[config.mk]
export PLATFORM = ihp-sg13g2
export DESIGN_NAME = alu8_reg
export DESIGN_NICKNAME = d
export VERILOG_FILES = /design/src/rtl/alu_pkg.sv /design/src/rtl/alu8_shifter.sv /design/src/rtl/alu8_reg.sv
export SDC_FILE = /design/constraint.sdc
export NUM_CORES = 1
export LEC_CHECK = 0
export BUFFER_PORTS_ARGS = -buffer_cell sg13g2_buf_2
export CAP_MARGIN = 10
export CORE_MARGIN = 24
export CORE_UTILIZATION = 39
export DETAILED_ROUTE_END_ITERATION = 12
export GPL_TIMING_DRIVEN = 1
export PLACE_DENSITY = 0.57
export SETUP_SLACK_MARGIN = 0.02
export SLEW_MARGIN = 0
export SYNTH_ARGS = -nofsm -noshare
export SYNTH_HDL_FRONTEND = slang
export SYNTH_SLANG_ARGS = --single-unit
[constraint.sdc]
create_clock -name clk -period 2.3 [get_ports clk]
set_input_delay 0.115 -clock clk [delete_from_list [all_inputs] [get_ports clk]]
set_output_delay 0.115 -clock clk [all_outputs]
set_load 0.02 [all_outputs]
[src/rtl/alu_pkg.sv]
// +----------------------------------------------------------------+
// | alu_pkg : shared widths and opcode encoding for alu8_reg       |
// | Rev 1.0 : initial release                                      |
// +----------------------------------------------------------------+
`default_nettype none

package alu_pkg;

  localparam int WIDTH = 8;
  localparam int OPW   = 5;

  typedef enum logic [OPW-1:0] {
    OP_ADD    = 5'd0,
    OP_SUB    = 5'd1,
    OP_AND    = 5'd2,
    OP_OR     = 5'd3,
    OP_XOR    = 5'd4,
    OP_NOT    = 5'd5,
    OP_NEG    = 5'd6,
    OP_SHL    = 5'd7,
    OP_SHR    = 5'd8,
    OP_SHRA   = 5'd9,
    OP_ROL    = 5'd10,
    OP_ROR    = 5'd11,
    OP_MUL    = 5'd12,
    OP_DIV    = 5'd13,
    OP_PASS_A = 5'd14,
    OP_PASS_B = 5'd15
  } alu_op_t;

endpackage

`default_nettype wire

[src/rtl/alu8_shifter.sv]
// +----------------------------------------------------------------+
// | alu8_shifter : combinational shift/rotate unit for alu8_reg    |
// | Rev 1.0 : initial release                                      |
// +----------------------------------------------------------------+
`default_nettype none

module alu8_shifter #(
  parameter int WIDTH = alu_pkg::WIDTH,
  parameter int OPW   = alu_pkg::OPW,
  parameter int SW    = $clog2(WIDTH)
) (
  input  logic [WIDTH-1:0] a,
  input  logic [SW:0]      amt,
  input  logic [OPW-1:0]   op,
  output logic [WIDTH-1:0] res
);
  import alu_pkg::*;

  logic [2*WIDTH-1:0] w_dbl;
  logic [SW-1:0]      w_rot;

  assign w_dbl = {a, a};
  assign w_rot = amt[SW-1:0];

  // Shifts by >= WIDTH naturally yield zero (or sign fill for >>>).
  always_comb begin
    res = '0;
    case (op)
      OP_SHL:  res = a << amt;
      OP_SHR:  res = a >> amt;
      OP_SHRA: res = $unsigned($signed(a) >>> amt);
      OP_ROL:  res = WIDTH'((w_dbl << w_rot) >> WIDTH);
      OP_ROR:  res = WIDTH'(w_dbl >> w_rot);
      default: res = '0;
    endcase
  end

endmodule

`default_nettype wire

[src/rtl/alu8_reg.sv]
// +----------------------------------------------------------------+
// | alu8_reg : registered 8-bit ALU; ALU_MULDIV_EN builds MUL/DIV  |
// | Rev 1.0 : initial release                                      |
// +----------------------------------------------------------------+
`default_nettype none

module alu8_reg #(
  parameter int WIDTH = alu_pkg::WIDTH,
  parameter int OPW   = alu_pkg::OPW
) (
  input  logic             clk,
  input  logic             rst_n,
  input  logic [WIDTH-1:0] in_a,
  input  logic [WIDTH-1:0] in_b,
  input  logic [OPW-1:0]   in_c,
  output logic [WIDTH-1:0] out_res_rc,
  output logic [WIDTH-1:0] carryout
);
  import alu_pkg::*;

  localparam int SW = $clog2(WIDTH);

  logic [WIDTH:0]   w_sum;
  logic [WIDTH:0]   w_diff;
  logic [WIDTH-1:0] w_shift;
  logic [WIDTH-1:0] w_res;
  logic [WIDTH-1:0] w_aux;

  assign w_sum  = {1'b0, in_a} + {1'b0, in_b};
  assign w_diff = {1'b0, in_a} - {1'b0, in_b};

  alu8_shifter #(
    .WIDTH (WIDTH),
    .OPW   (OPW),
    .SW    (SW)
  ) u_shifter (
    .a   (in_a),
    .amt (in_b[SW:0]),
    .op  (in_c),
    .res (w_shift)
  );

`ifdef ALU_MULDIV_EN
  logic [2*WIDTH-1:0] w_prod;
  logic [WIDTH-1:0]   w_quo;
  logic [WIDTH-1:0]   w_rem;

  assign w_prod = {{WIDTH{1'b0}}, in_a} * {{WIDTH{1'b0}}, in_b};
  // Divide-by-zero returns all ones and passes the dividend as remainder.
  assign w_quo  = (in_b == '0) ? '1   : in_a / in_b;
  assign w_rem  = (in_b == '0) ? in_a : in_a % in_b;
`endif

  always_comb begin
    w_res = '0;
    w_aux = '0;
    case (in_c)
      OP_ADD: begin
        w_res = w_sum[WIDTH-1:0];
        w_aux = {{(WIDTH-1){1'b0}}, w_sum[WIDTH]};
      end
      OP_SUB: begin
        w_res = w_diff[WIDTH-1:0];
        w_aux = {{(WIDTH-1){1'b0}}, w_diff[WIDTH]};
      end
      OP_AND:    w_res = in_a & in_b;
      OP_OR:     w_res = in_a | in_b;
      OP_XOR:    w_res = in_a ^ in_b;
      OP_NOT:    w_res = ~in_a;
      OP_NEG: begin
        w_res = '0 - in_a;
        w_aux = {{(WIDTH-1){1'b0}}, |in_a};
      end
      OP_SHL, OP_SHR, OP_SHRA, OP_ROL, OP_ROR: w_res = w_shift;
`ifdef ALU_MULDIV_EN
      OP_MUL: begin
        w_res = w_prod[WIDTH-1:0];
        w_aux = w_prod[2*WIDTH-1:WIDTH];
      end
      OP_DIV: begin
        w_res = w_quo;
        w_aux = w_rem;
      end
`endif
      OP_PASS_A: w_res = in_a;
      OP_PASS_B: w_res = in_b;
      default: begin
        w_res = '0;
        w_aux = '0;
      end
    endcase
  end

  always_ff @(posedge clk or negedge rst_n) begin
    if (!rst_n) begin
      out_res_rc <= '0;
      carryout   <= '0;
    end else begin
      out_res_rc <= w_res;
      carryout   <= w_aux;
    end
  end

endmodule

`default_nettype wire

==> results of run 1 <==
==> registers in the layout, summed over array words and instances, names as in the netlist <==
| name | count |
|---|---|
| out_res_rc | 8 |
| carryout | 1 |
==> synth_stat cells, types with 5 or more instances <==
cell      number  area share (%)
a21oi_1       40             7.2
buf_1         36             5.2
or2_1          7             1.3
and2_1        11             2.0
o21ai_1       43             7.7
a221oi_1       9             2.6
buf_2          6             1.1
a22oi_1       20             4.3
nor2_1        41             5.9
mux2_1        27             9.7
nand2_1       38             5.5
nand2b_1      12             2.2
nand3_1       17             3.1
inv_1         17             1.8
xnor2_1       10             2.9
buf_4          9             2.6
nor3_1        25             4.5
dfrbpq_1       9             8.7
nand4_1       21             4.5
a21o_1         5             1.3
nor4_1        14             3.0
nor2b_1       16             2.9
==> placed cells by master, fill, tap and decap left out, types with 12 or more instances in the layout <==
cell,count
a21oi_1,40
nand3_1,17
inv_1,18
nand4_1,21
a22oi_1,20
nand2b_1,12
nor2b_1,16
buf_1,54
nor4_1,14
nor3_1,25
nand2_1,38
o21ai_1,43
mux2_1,27
nor2_1,41
buf_2,32
==> power breakdown <==
group          switching [mW]  internal (mW)  total [mW]
clock                  0.0301         0.0489      0.0795
combinational           0.212          0.129       0.341
sequential            0.00209          0.232       0.234
total                   0.244          0.410       0.654
==> routing by layer <==
metal | vias up | share of wire [%] | GRT usage [%]
Metal1 | 1723 | - | -
Metal2 | 1677 | 45 | 17.32
Metal3 | 179 | 47 | 12.00
Metal4 | 14 | 6.6 | 0.1038
Metal5 | - | 1.3 | 0.2443
==> cell families (layout without fill, tap and decap cells) <==
kind of cell,after synthesis,in the layout
other cells,1,7
simple gates,221,221
compound gates,117,117
mux,28,28
xor+xnor,14,14
flops,9,9
buf+inv,75,109
==> worst max-delay path by stage <==
stage / endpoint / slack (ns) / cells past startpoint
finish: out_res_rc[4] / 0.69 / 10
global route: out_res_rc[4] / 0.57 / 10
CTS: out_res_rc[4] / 0.70 / 10
detailed placement: out_res_rc[4] / 0.53 / 10
global placement: out_res_rc[4] / 0.59 / 10
floorplan: out_res_rc[6] / 0.97 / 8
==> per-stage QoR <==
stage               util, %  cell area (µm²)  power [mW]  hold slack (ns)
global route          42.14             5233      0.6929           0.1085
detailed placement    41.74             5184      0.5699           0.2797
global placement      41.74             5184      0.5700           0.2808
CTS                   42.14             5233      0.6503           0.1119
finish                42.14             5233      0.6543           0.1149
floorplan                 -             5088      0.4909           0.2120
==> final cells by class <==
class / count / area (µm²)
fillers: 850 / 7185
repair buffers: 86 / 682.2
clock buffers: 3 / 43.55
inverters: 19 / 110.7
tie cells: 7 / 50.80
clock inverters: 1 / 5.443
multi-input cells: 380 / 3899
flip-flops and latches: 9 / 440.9
==> impl_results.md, run 1 <==
* DP Cell Count at 501
* RD Place Congestion at approximately 0.55
* Non-filler cells, final at 505
* Slew Limit Headroom at roughly four fifths
* Number of antenna violations at the first check in global routing at 0
* Pre-antenna DRT Iters at 5
* DR DRC count at 0
* Arrival time at the worst endpoint at 1.63 ns
* Number of H-tree levels at 1
* Remaining antenna violation count after routing at 0
* WL/cell at about 29 µm
* Fin crit share at between 60% and 70%
* Amount of wire on Metal3 after detailed routing at 6797 µm
* Worst Setup Start Kind: input port
* Critical path type: in -> reg
* Data required time at the worst endpoint at 2.33 ns
* Syn-to-layout area delta at 3.741%
* Number of global-route vias before repair at around 3,400
* Total setup violations reported at the end of the flow at 0
* Post-synthesis cell area at 0.005044 mm²
* Minimum setup slack in the final design at 0.6937 ns
* Maximum capacitance violations at 0
* FMAX at about 620 MHz
* Maximum number of pins on one net before global-route repair at 9
* Crit-path slowest cell: mux2_2
* Global routing usage summed across all routing layers at under 10%
* Hold buffer count at cts at 0
* Synthesized area per cell at ~11 µm²
* Overall overflow remaining after global route at 0
* Share of cell area taken by muxes after synthesis at between 10% and 20%
* Largest family of logic cells by synthesized area: simple AND/OR/NAND/NOR gates
* Buffers and inverters on the worst path at 4
* Largest buffer count on any clock path at 2
* Total number of vias at roughly 3,600
* Sequential cell area fraction in the yosys report at 8.742%
* Final period demand of the worst path at between 1.5 and 2 ns
* Layout Nets at 529
* Number of max-fanout violations in the final report at 0
* Longest individual stage delay on the worst path at 0.22 ns
* Parity-gate share of the synthesized area counting xor and xnor cells at 4.029%
* Via-to-Cell Ratio at 7.115
* Library cells used by synthesis at 37
* Number of hold-slack violations in the final timing report at 0
* Tap cell instance count at 0
* Clock tree from TritonCTS: done
* Maximum fanout count along the critical path at 8
* Worst slack after detailed placement at roughly 0.53 ns
* Detailed-placement wirelength estimate at 12,330 µm
* Number of buffers inserted by post-CTS setup repair at 0
* # clock sinks at 9
* Worst-path cell chain: buf_2 > buf_1 > buf_1 > buf_1 > mux2_2 > mux2_1 > nand4_1 > nand4_1 > nor4_1 > nand4_1
* # port buffers at 31
* CTS Buf Count at 3
* Number of diodes added for antenna fixing at 0
* Slew @ Worst Pin at approximately 0.53 ns
* Run status: complete, no violations
* Total power per unit cell area at around 130 mW/mm²
* Std cell rows at 29
* Metal2 routed wirelength after detailed routing at between 6000 and 7000 µm
* Cell at the root of the clock tree: buf_4
* Maximum vdd ir drop at around 2600 µV
* Post-cts repair resize count at 0
* Clock-pin slew on the worst setup and hold paths at about 0.040 ns
* Die outline width at 161.7 µm
* Starting density of the core at 40.62%
* Min-delay worst type: in -> async
* Synthesized instance count at between 400 and 500
* CP Launch Point: in_b[0]
* Category of cells accounting for the largest share of critical-path delay: buffers and inverters
* Number of slew-limit violations in the final report at 0
* Setup repair after global routing missed its margin: false
* Simple-gate portion of the synthesized area at roughly two fifths
* Wire length on Metal4 at between 900 and 1000 µm
* Floorplan die area at 0.02616 mm²
* Global-route wire length before repair at about 22,000 µm
* Endpoint class of the critical path: flop
* Leak at between 400 and 500 nW
* Post-synthesis register bit count at 9
* Boundary pin count at 39
* Total of warnings raised by yosys at 1
* Overall die height at approximately 160 µm
* Fraction of layout cells with a size suffix above 1 at between 8 and 9%
* Compound-gate portion of the synthesized area at 23.08%
* Main synth FF type: dfrbpq_1
* Core ar. at ~0.012 mm²
* Setup TNS after final layout at 0 ns
* Count of routing violations after the opening detailed-route iteration at 367
* Routed wire length at between 10,000 and 15,000 µm
No activity file was read; power rests on OpenSTA's default activity.
==> run 2, diff against run 1 <==
==> constraint.sdc (replaced) <==
create_clock -name clk -period 1.5 [get_ports clk]
set_input_delay 0.075 -clock clk [delete_from_list [all_inputs] [get_ports clk]]
set_output_delay 0.075 -clock clk [all_outputs]
set_load 0.02 [all_outputs]
==> run 2 against run 1 <==
Net effect:
- critical path depth shrank 1
- combinational power grew 60%
- worst hold slack lost 0.040 ns
- first-iteration DRC count shrank 25%
- flip-flop and latch count is the same
- core utilization grew 2.0 points
- global-route usage grew 0.19 points
- setup slack lost 0.54 ns
- critical endpoint unchanged
- largest power group unchanged
==> impl_results.md, run 2 (synthesized netlist as in run 1, its figures left out) <==
* Regs by FF count: out_res_rc: 8 flops, carryout: 1 flops (unchanged)
* Die outline width at 161.7 µm (unchanged)
* Floorplan die area at 0.02616 mm² (unchanged)
* Total power per unit cell area at 187.6 mW/mm² (was 125.0 mW/mm²)
* Number of antenna violations at the first check in global routing at 0 (unchanged)
* Starting density of the core at 40.62% (unchanged)
* Total setup violations reported at the end of the flow at 0 (unchanged)
* Final period demand of the worst path at approximately 1.3 ns
* Endpoint class of the critical path: flop (unchanged)
* Count of routing violations after the opening detailed-route iteration at 274 (was 367)
* Setup repair after global routing missed its margin: false (unchanged)
* Core ar. at 0.01242 mm² (unchanged)
* Slew Limit Headroom at 85.54% (was 78.99%)
* # port buffers at 31 (unchanged)
* Top library cells by usage in the layout, fill and taps aside: 77 x buf_1, 43 x o21ai_1, 41 x nor2_1 (was 54 x buf_1, 43 x o21ai_1, 41 x nor2_1)
* Slew @ Worst Pin at 0.3626 ns (was 0.5268 ns)
* Overall overflow remaining after global route at 0 (unchanged)
* Clock-pin slew on the worst setup and hold paths at 0.04 ns (about the same)
* Total number of vias at 3,677 (was 3,593)
* Fraction of layout cells with a size suffix above 1 at 9.888% (was 8.911%)
* Critical path type: in -> reg (unchanged)
* Maximum vdd ir drop at 4412 µV (was 2614 µV)
* Number of H-tree levels at 1 (unchanged)
* RD Place Congestion at 0.6081 (was 0.5451)
* Maximum capacitance violations at 0 (unchanged)
* Detailed-placement wirelength estimate at 12,720 µm (was 12,330 µm)
* Tap cell instance count at 0 (unchanged)
* Largest buffer count on any clock path at 2 (unchanged)
* # clock sinks at 9 (unchanged)
* Arrival time at the worst endpoint at 1.37 ns (was 1.63 ns)
* Post-cts repair resize count at 0 (unchanged)
* CTS Buf Count at 3 (unchanged)
* Maximum fanout count along the critical path at 8 (unchanged)
* Flip-flop count of the largest register, all copies and words added at 8 (unchanged)
* Global-route wire length before repair at 23,050 µm (was 22,430 µm)
* Setup TNS after final layout at 0 ns (unchanged)
* Maximum number of pins on one net before global-route repair at 9 (unchanged)
* Data required time at the worst endpoint at 1.53 ns (was 2.33 ns)
* FMAX at around 740 MHz
* DR DRC count at 0 (unchanged)
* Overall die height at 161.7 µm (unchanged)
* WL/cell at 27.75 µm (was 28.70 µm)
* Remaining antenna violation count after routing at 0 (unchanged)
* Run status: complete, no violations (unchanged)
* Number of max-fanout violations in the final report at 0 (unchanged)
* Fin crit share at between 80% and 90%
* Most frequent standard cell in the layout excluding fill and tap cells: buf_1 (unchanged)
* Routed wire length at 14,870 µm (was 14,500 µm)
* Worst Setup Start Kind: input port (unchanged)
* Number of global-route vias before repair at 3,616 (was 3,430)
* Fin area at 0.005483 mm² (was 0.005233 mm²)
* Std cell rows at 29 (unchanged)
* Via-to-Cell Ratio at 6.860 (was 7.115)
* Biggest register: out_res_rc (unchanged)
* Hold Slack at 0.07538 ns (was 0.1149 ns)
* Min-delay worst type: in -> async (unchanged)
* Number of diodes added for antenna fixing at 0 (unchanged)
* Cell at the root of the clock tree: buf_4 (unchanged)
* Leak at 448.7 nW (was 459.0 nW)
* Boundary pin count at 39 (unchanged)
* Number of hold-slack violations in the final timing report at 0 (unchanged)
* Clock tree from TritonCTS: done (unchanged)
* Number of slew-limit violations in the final report at 0 (unchanged)
* Syn-to-layout area delta at 8.705% (was 3.741%)
* Layout Nets at 560 (was 529)
* Number of buffers inserted by post-CTS setup repair at 0 (unchanged)
* Hold buffer count at cts at 0 (unchanged)
* Total placed instance area at 0.005434 mm² (was 0.005184 mm²)
* Pre-antenna DRT Iters at 5 (unchanged)
* Global routing usage summed across all routing layers at 7.470% (was 7.281%)
## run 2: final cells by class
class                      instances  area (µm²)
tie                                7       50.80
clock inverter                     1       5.443
fill                             830        6935
sequential                         9       440.9
multi-input combinational        380        3899
timing repair buffer             117       932.6
inverter                          19       110.7
clock buffer                       3       43.55
## run 2: layer usage
| metal | wire length (µm) | share of wire, % | global-route usage (%) | vias up |
|---|---|---|---|---|
| Metal1 | - | - | - | 1789 |
| Metal2 | 6569 | 44 | 17.06 | 1710 |
| Metal3 | 7050 | 47 | 12.55 | 176 |
| Metal4 | 1251 | 8.4 | 0.8307 | 2 |
| Metal5 | 1 | 0.0067 | 0 | - |
## run 2: worst paths after layout
path / cells after the start / startpoint / end
min in group clk: 4 / in_a[4] / out_res_rc[4]
worst min-delay path: 1 / rst_n / carryout[0]
worst max-delay path: 9 / in_b[1] / out_res_rc[4]
max in group asynchronous: 2 / rst_n / out_res_rc[3]
## run 2: power by group
part / total, mW / switching, mW / internal, mW
logic: 0.547 / 0.333 / 0.214
registers: 0.359 / 0.00358 / 0.355
clock network: 0.123 / 0.0480 / 0.0751
## run 2: critical path, stage by stage
cell and delay [ns]:
buf_2 0.10, inv_4 0.05, buf_1 0.18, buf_1 0.19
mux2_1 0.23, nand4_1 0.08, nand4_1 0.13, nor4_1 0.19
nand4_1 0.14
## run 2: stage by stage
stage	cells	worst slack [ns]	util, %	power (mW)
floorplan	471	0.2129	-	0.7527
global placement	532	-0.007971	43.76	0.8947
detailed placement	532	-0.002771	43.76	0.8975
CTS	536	0.1692	44.16	1.022
global route	536	0.06800	44.16	1.092
finish	536	0.1548	44.16	1.029
==> run 3, diff against run 2 <==
--- a/config.mk
+++ b/config.mk
@@ -5,13 +5,13 @@
 export SDC_FILE = /design/constraint.sdc
 export NUM_CORES = 1
 export LEC_CHECK = 0
-export BUFFER_PORTS_ARGS = -buffer_cell sg13g2_buf_2
 export CAP_MARGIN = 10
 export CORE_MARGIN = 24
 export CORE_UTILIZATION = 39
 export DETAILED_ROUTE_END_ITERATION = 12
+export DONT_BUFFER_PORTS = 1
 export GPL_TIMING_DRIVEN = 1
-export PLACE_DENSITY = 0.57
+export PLACE_DENSITY = 0.53
 export SETUP_SLACK_MARGIN = 0.02
 export SLEW_MARGIN = 0
 export SYNTH_ARGS = -nofsm -noshare
==> run 3 against run 2 <==
Net effect:
- clock power barely moved
- worst hold slack got worse by 0.0086 ns
- combinational power fell by 31%
- via count fell by 7.5%
- clock-buffer cell count did not move
- critical endpoint is now out_res_rc[6]
- critical path type unchanged
- core utilization fell by 5.9 points
- sequential share of layout area rose by 1.2 points
- final cell count fell by 18%
==> impl_results.md, run 3 (synthesized netlist as in run 1, its figures left out) <==
* Run status: complete, no violations (unchanged)
* Maximum fanout count along the critical path at 17 (was 8)
* Total setup violations reported at the end of the flow at 0 (unchanged)
* Maximum number of pins on one net before global-route repair at 30 (was 9)
* Worst Setup Start Kind: input port (unchanged)
* Fraction of layout cells with a size suffix above 1 at 3.175% (was 9.888%)
* Arrival time at the worst endpoint at 1.23 ns (was 1.37 ns)
* Maximum capacitance violations at 0 (unchanged)
* Routed wire length at 14,390 µm (was 14,870 µm)
* Biggest register: out_res_rc (unchanged)
* Number of hold-slack violations in the final timing report at 0 (unchanged)
* Maximum vdd ir drop at 2819 µV (was 4412 µV)
* RD Place Congestion at 0.5781 (was 0.6081)
* Setup repair after global routing missed its margin: false (unchanged)
* # clock sinks at 9 (unchanged)
* Total number of vias at 3,403 (was 3,677)
* Floorplan die area at 0.02616 mm² (unchanged)
* Fin area at 0.004748 mm² (was 0.005483 mm²)
* Clock tree from TritonCTS: done (unchanged)
* Leak at 491.2 nW (was 448.7 nW)
* Layout Nets at 465 (was 560)
* Regs by FF count: out_res_rc: 8 flops, carryout: 1 flops (unchanged)
* Overall overflow remaining after global route at 0 (unchanged)
* Total placed instance area at 0.004634 mm² (was 0.005434 mm²)
* Top library cells by usage in the layout, fill and taps aside: 43 x o21ai_1, 41 x nor2_1, 40 x a21oi_1 (was 77 x buf_1, 43 x o21ai_1, 41 x nor2_1)
* Std cell rows at 29 (unchanged)
* Detailed-placement wirelength estimate at 11,310 µm (was 12,720 µm)
* Longest individual stage delay on the worst path at 0.20 ns (was 0.23 ns)
* Number of antenna violations at the first check in global routing at 0 (unchanged)
* Global-route wire length before repair at 21,860 µm (was 23,050 µm)
* Clock-pin slew on the worst setup and hold paths at 0.04 ns (about the same)
* Total power per unit cell area at 184.7 mW/mm² (was 187.6 mW/mm²)
* Endpoint class of the critical path: flop (unchanged)
* Hold buffer count at cts at 0 (unchanged)
* Worst slack after detailed placement at 0.1494 ns (was -0.002771 ns)
* Cell at the root of the clock tree: buf_4 (unchanged)
* Core ar. at 0.01242 mm² (unchanged)
* Cell repeated most along the worst path: a221oi_1 (was nand4_1)
* Worst-case hold path end point: out_res_rc[7]
* Tap cell instance count at 0 (unchanged)
* Count of routing violations after the opening detailed-route iteration at 317 (was 274)
* Hold path depth at 2
* Syn-to-layout area delta at -5.863% (was 8.705%)
* # port buffers at 0 (was 31)
* Data required time at the worst endpoint at 1.54 ns (was 1.53 ns)
* Filler instances at 836 (was 830)
* Final period demand of the worst path at 1.199 ns (was 1.345 ns)
* Number of buffers inserted by post-CTS setup repair at 0 (unchanged)
* Slew @ Worst Pin at 0.3565 ns (was 0.3626 ns)
* Number of global-route vias before repair at 3,205 (was 3,616)
* Number of H-tree levels at 1 (unchanged)
* Metal2 routed wirelength after detailed routing at 6334 µm (was 6569 µm)
* Hold Slack at 0.06681 ns (was 0.07538 ns)
* Slew Limit Headroom at 85.78% (was 85.54%)
* Min-delay worst type: in -> reg (was in -> async)
* Startpoint of the tightest hold check path: in_b[6]
* Overall die height at 161.7 µm (unchanged)
* Starting density of the core at 40.62% (unchanged)
* Most frequent standard cell in the layout excluding fill and tap cells: o21ai_1 (was buf_1)
* Number of slew-limit violations in the final report at 0 (unchanged)
* Amount of wire on Metal3 after detailed routing at 7050 µm (unchanged)
* Number of diodes added for antenna fixing at 0 (unchanged)
* Fin crit share at 79.91% (was 89.68%)
* Flip-flop count of the largest register, all copies and words added at 8 (unchanged)
* Die outline width at 161.7 µm (unchanged)
* Remaining antenna violation count after routing at 0 (unchanged)
* DR DRC count at 0 (unchanged)
* Setup TNS after final layout at 0 ns (unchanged)
* Minimum setup slack in the final design at 0.3014 ns (was 0.1548 ns)
* Pre-antenna DRT Iters at 5 (unchanged)
* Power after layout at 0.8768 mW (was 1.029 mW)
* WL/cell at 32.62 µm (was 27.75 µm)
* Worst-path cell chain: nand2b_2 > a221oi_1 > buf_1 > nor3_1 > nor3_2 > mux2_1 > a221oi_1 > nand2_1 (was buf_2 > inv_4 > buf_1 > buf_1 > mux2_1 > nand4_1 > nand4_1 > nor4_1 > nand4_1)
* Boundary pin count at 39 (unchanged)
* Via-to-Cell Ratio at 7.717 (was 6.860)
* Number of max-fanout violations in the final report at 0 (unchanged)
* Post-cts repair resize count at 0 (unchanged)
* Crit-path slowest cell: mux2_1 (unchanged)
* FMAX at 834.3 MHz (was 743.4 MHz)
* Critical path type: in -> reg (unchanged)
* Largest buffer count on any clock path at 2 (unchanged)
* Wire length on Metal4 at 966 µm (was 1251 µm)
* CTS Buf Count at 3 (unchanged)
* Global routing usage summed across all routing layers at 7.152% (was 7.470%)
run 3: where the power goes:
part | internal [mW] | switching (mW) | total, mW
logic | 0.162 | 0.214 | 0.376
clock network | 0.0751 | 0.0479 | 0.123
registers | 0.356 | 0.0215 | 0.377
run 3: routing by layer:
metal / track usage, % / vias up / part of all wire [%]
Metal3: 12.24 / 176 / 49
Metal4: 0.1211 / 5 / 6.7
Metal2: 16.72 / 1625 / 44
Metal5: 0 / - / 0.24
Metal1: - / 1597 / -
run 3: cell type report:
type                       count  area [µm²]  area share [%]
timing repair buffer          22       197.8           4.165
tie                            7       50.80           1.070
multi-input combinational    380        3899           82.12
clock inverter                 1       5.443          0.1146
sequential                     9       440.9           9.285
clock buffer                   3       43.55          0.9171
inverter                      19       110.7           2.331
run 3: worst max-delay path, delay by kind of cell:
kind | cells | cell delay [ns]
AOI/OAI and AO/OA | 2 | 0.32
buffers and inverters | 1 | 0.16
muxes | 1 | 0.20
and+or+nand+nor | 4 | 0.47
run 3: worst max-delay path by stage:
| stage | startpoint | to | slack [ns] | cells after the start |
|---|---|---|---|---|
| floorplan | in_a[0] | out_res_rc[6] | 0.21 | 8 |
| global placement | in_a[3] | out_res_rc[7] | 0.18 | 7 |
| detailed placement | in_a[0] | out_res_rc[6] | 0.15 | 8 |
| CTS | in_a[0] | out_res_rc[6] | 0.32 | 8 |
| global route | in_a[0] | out_res_rc[6] | 0.23 | 8 |
| finish | in_a[0] | out_res_rc[6] | 0.30 | 8 |
run 3: metrics by stage:
| step | utilization, % | std cells |
|---|---|---|
| 2_1_floorplan | - | 471 |
| 3_3_place_gp | 37.32 | 433 |
| 3_5_place_dp | 37.32 | 433 |
| 4_1_cts | 37.71 | 437 |
| 5_1_grt | 38.24 | 441 |
| 6_report | 38.24 | 441 |
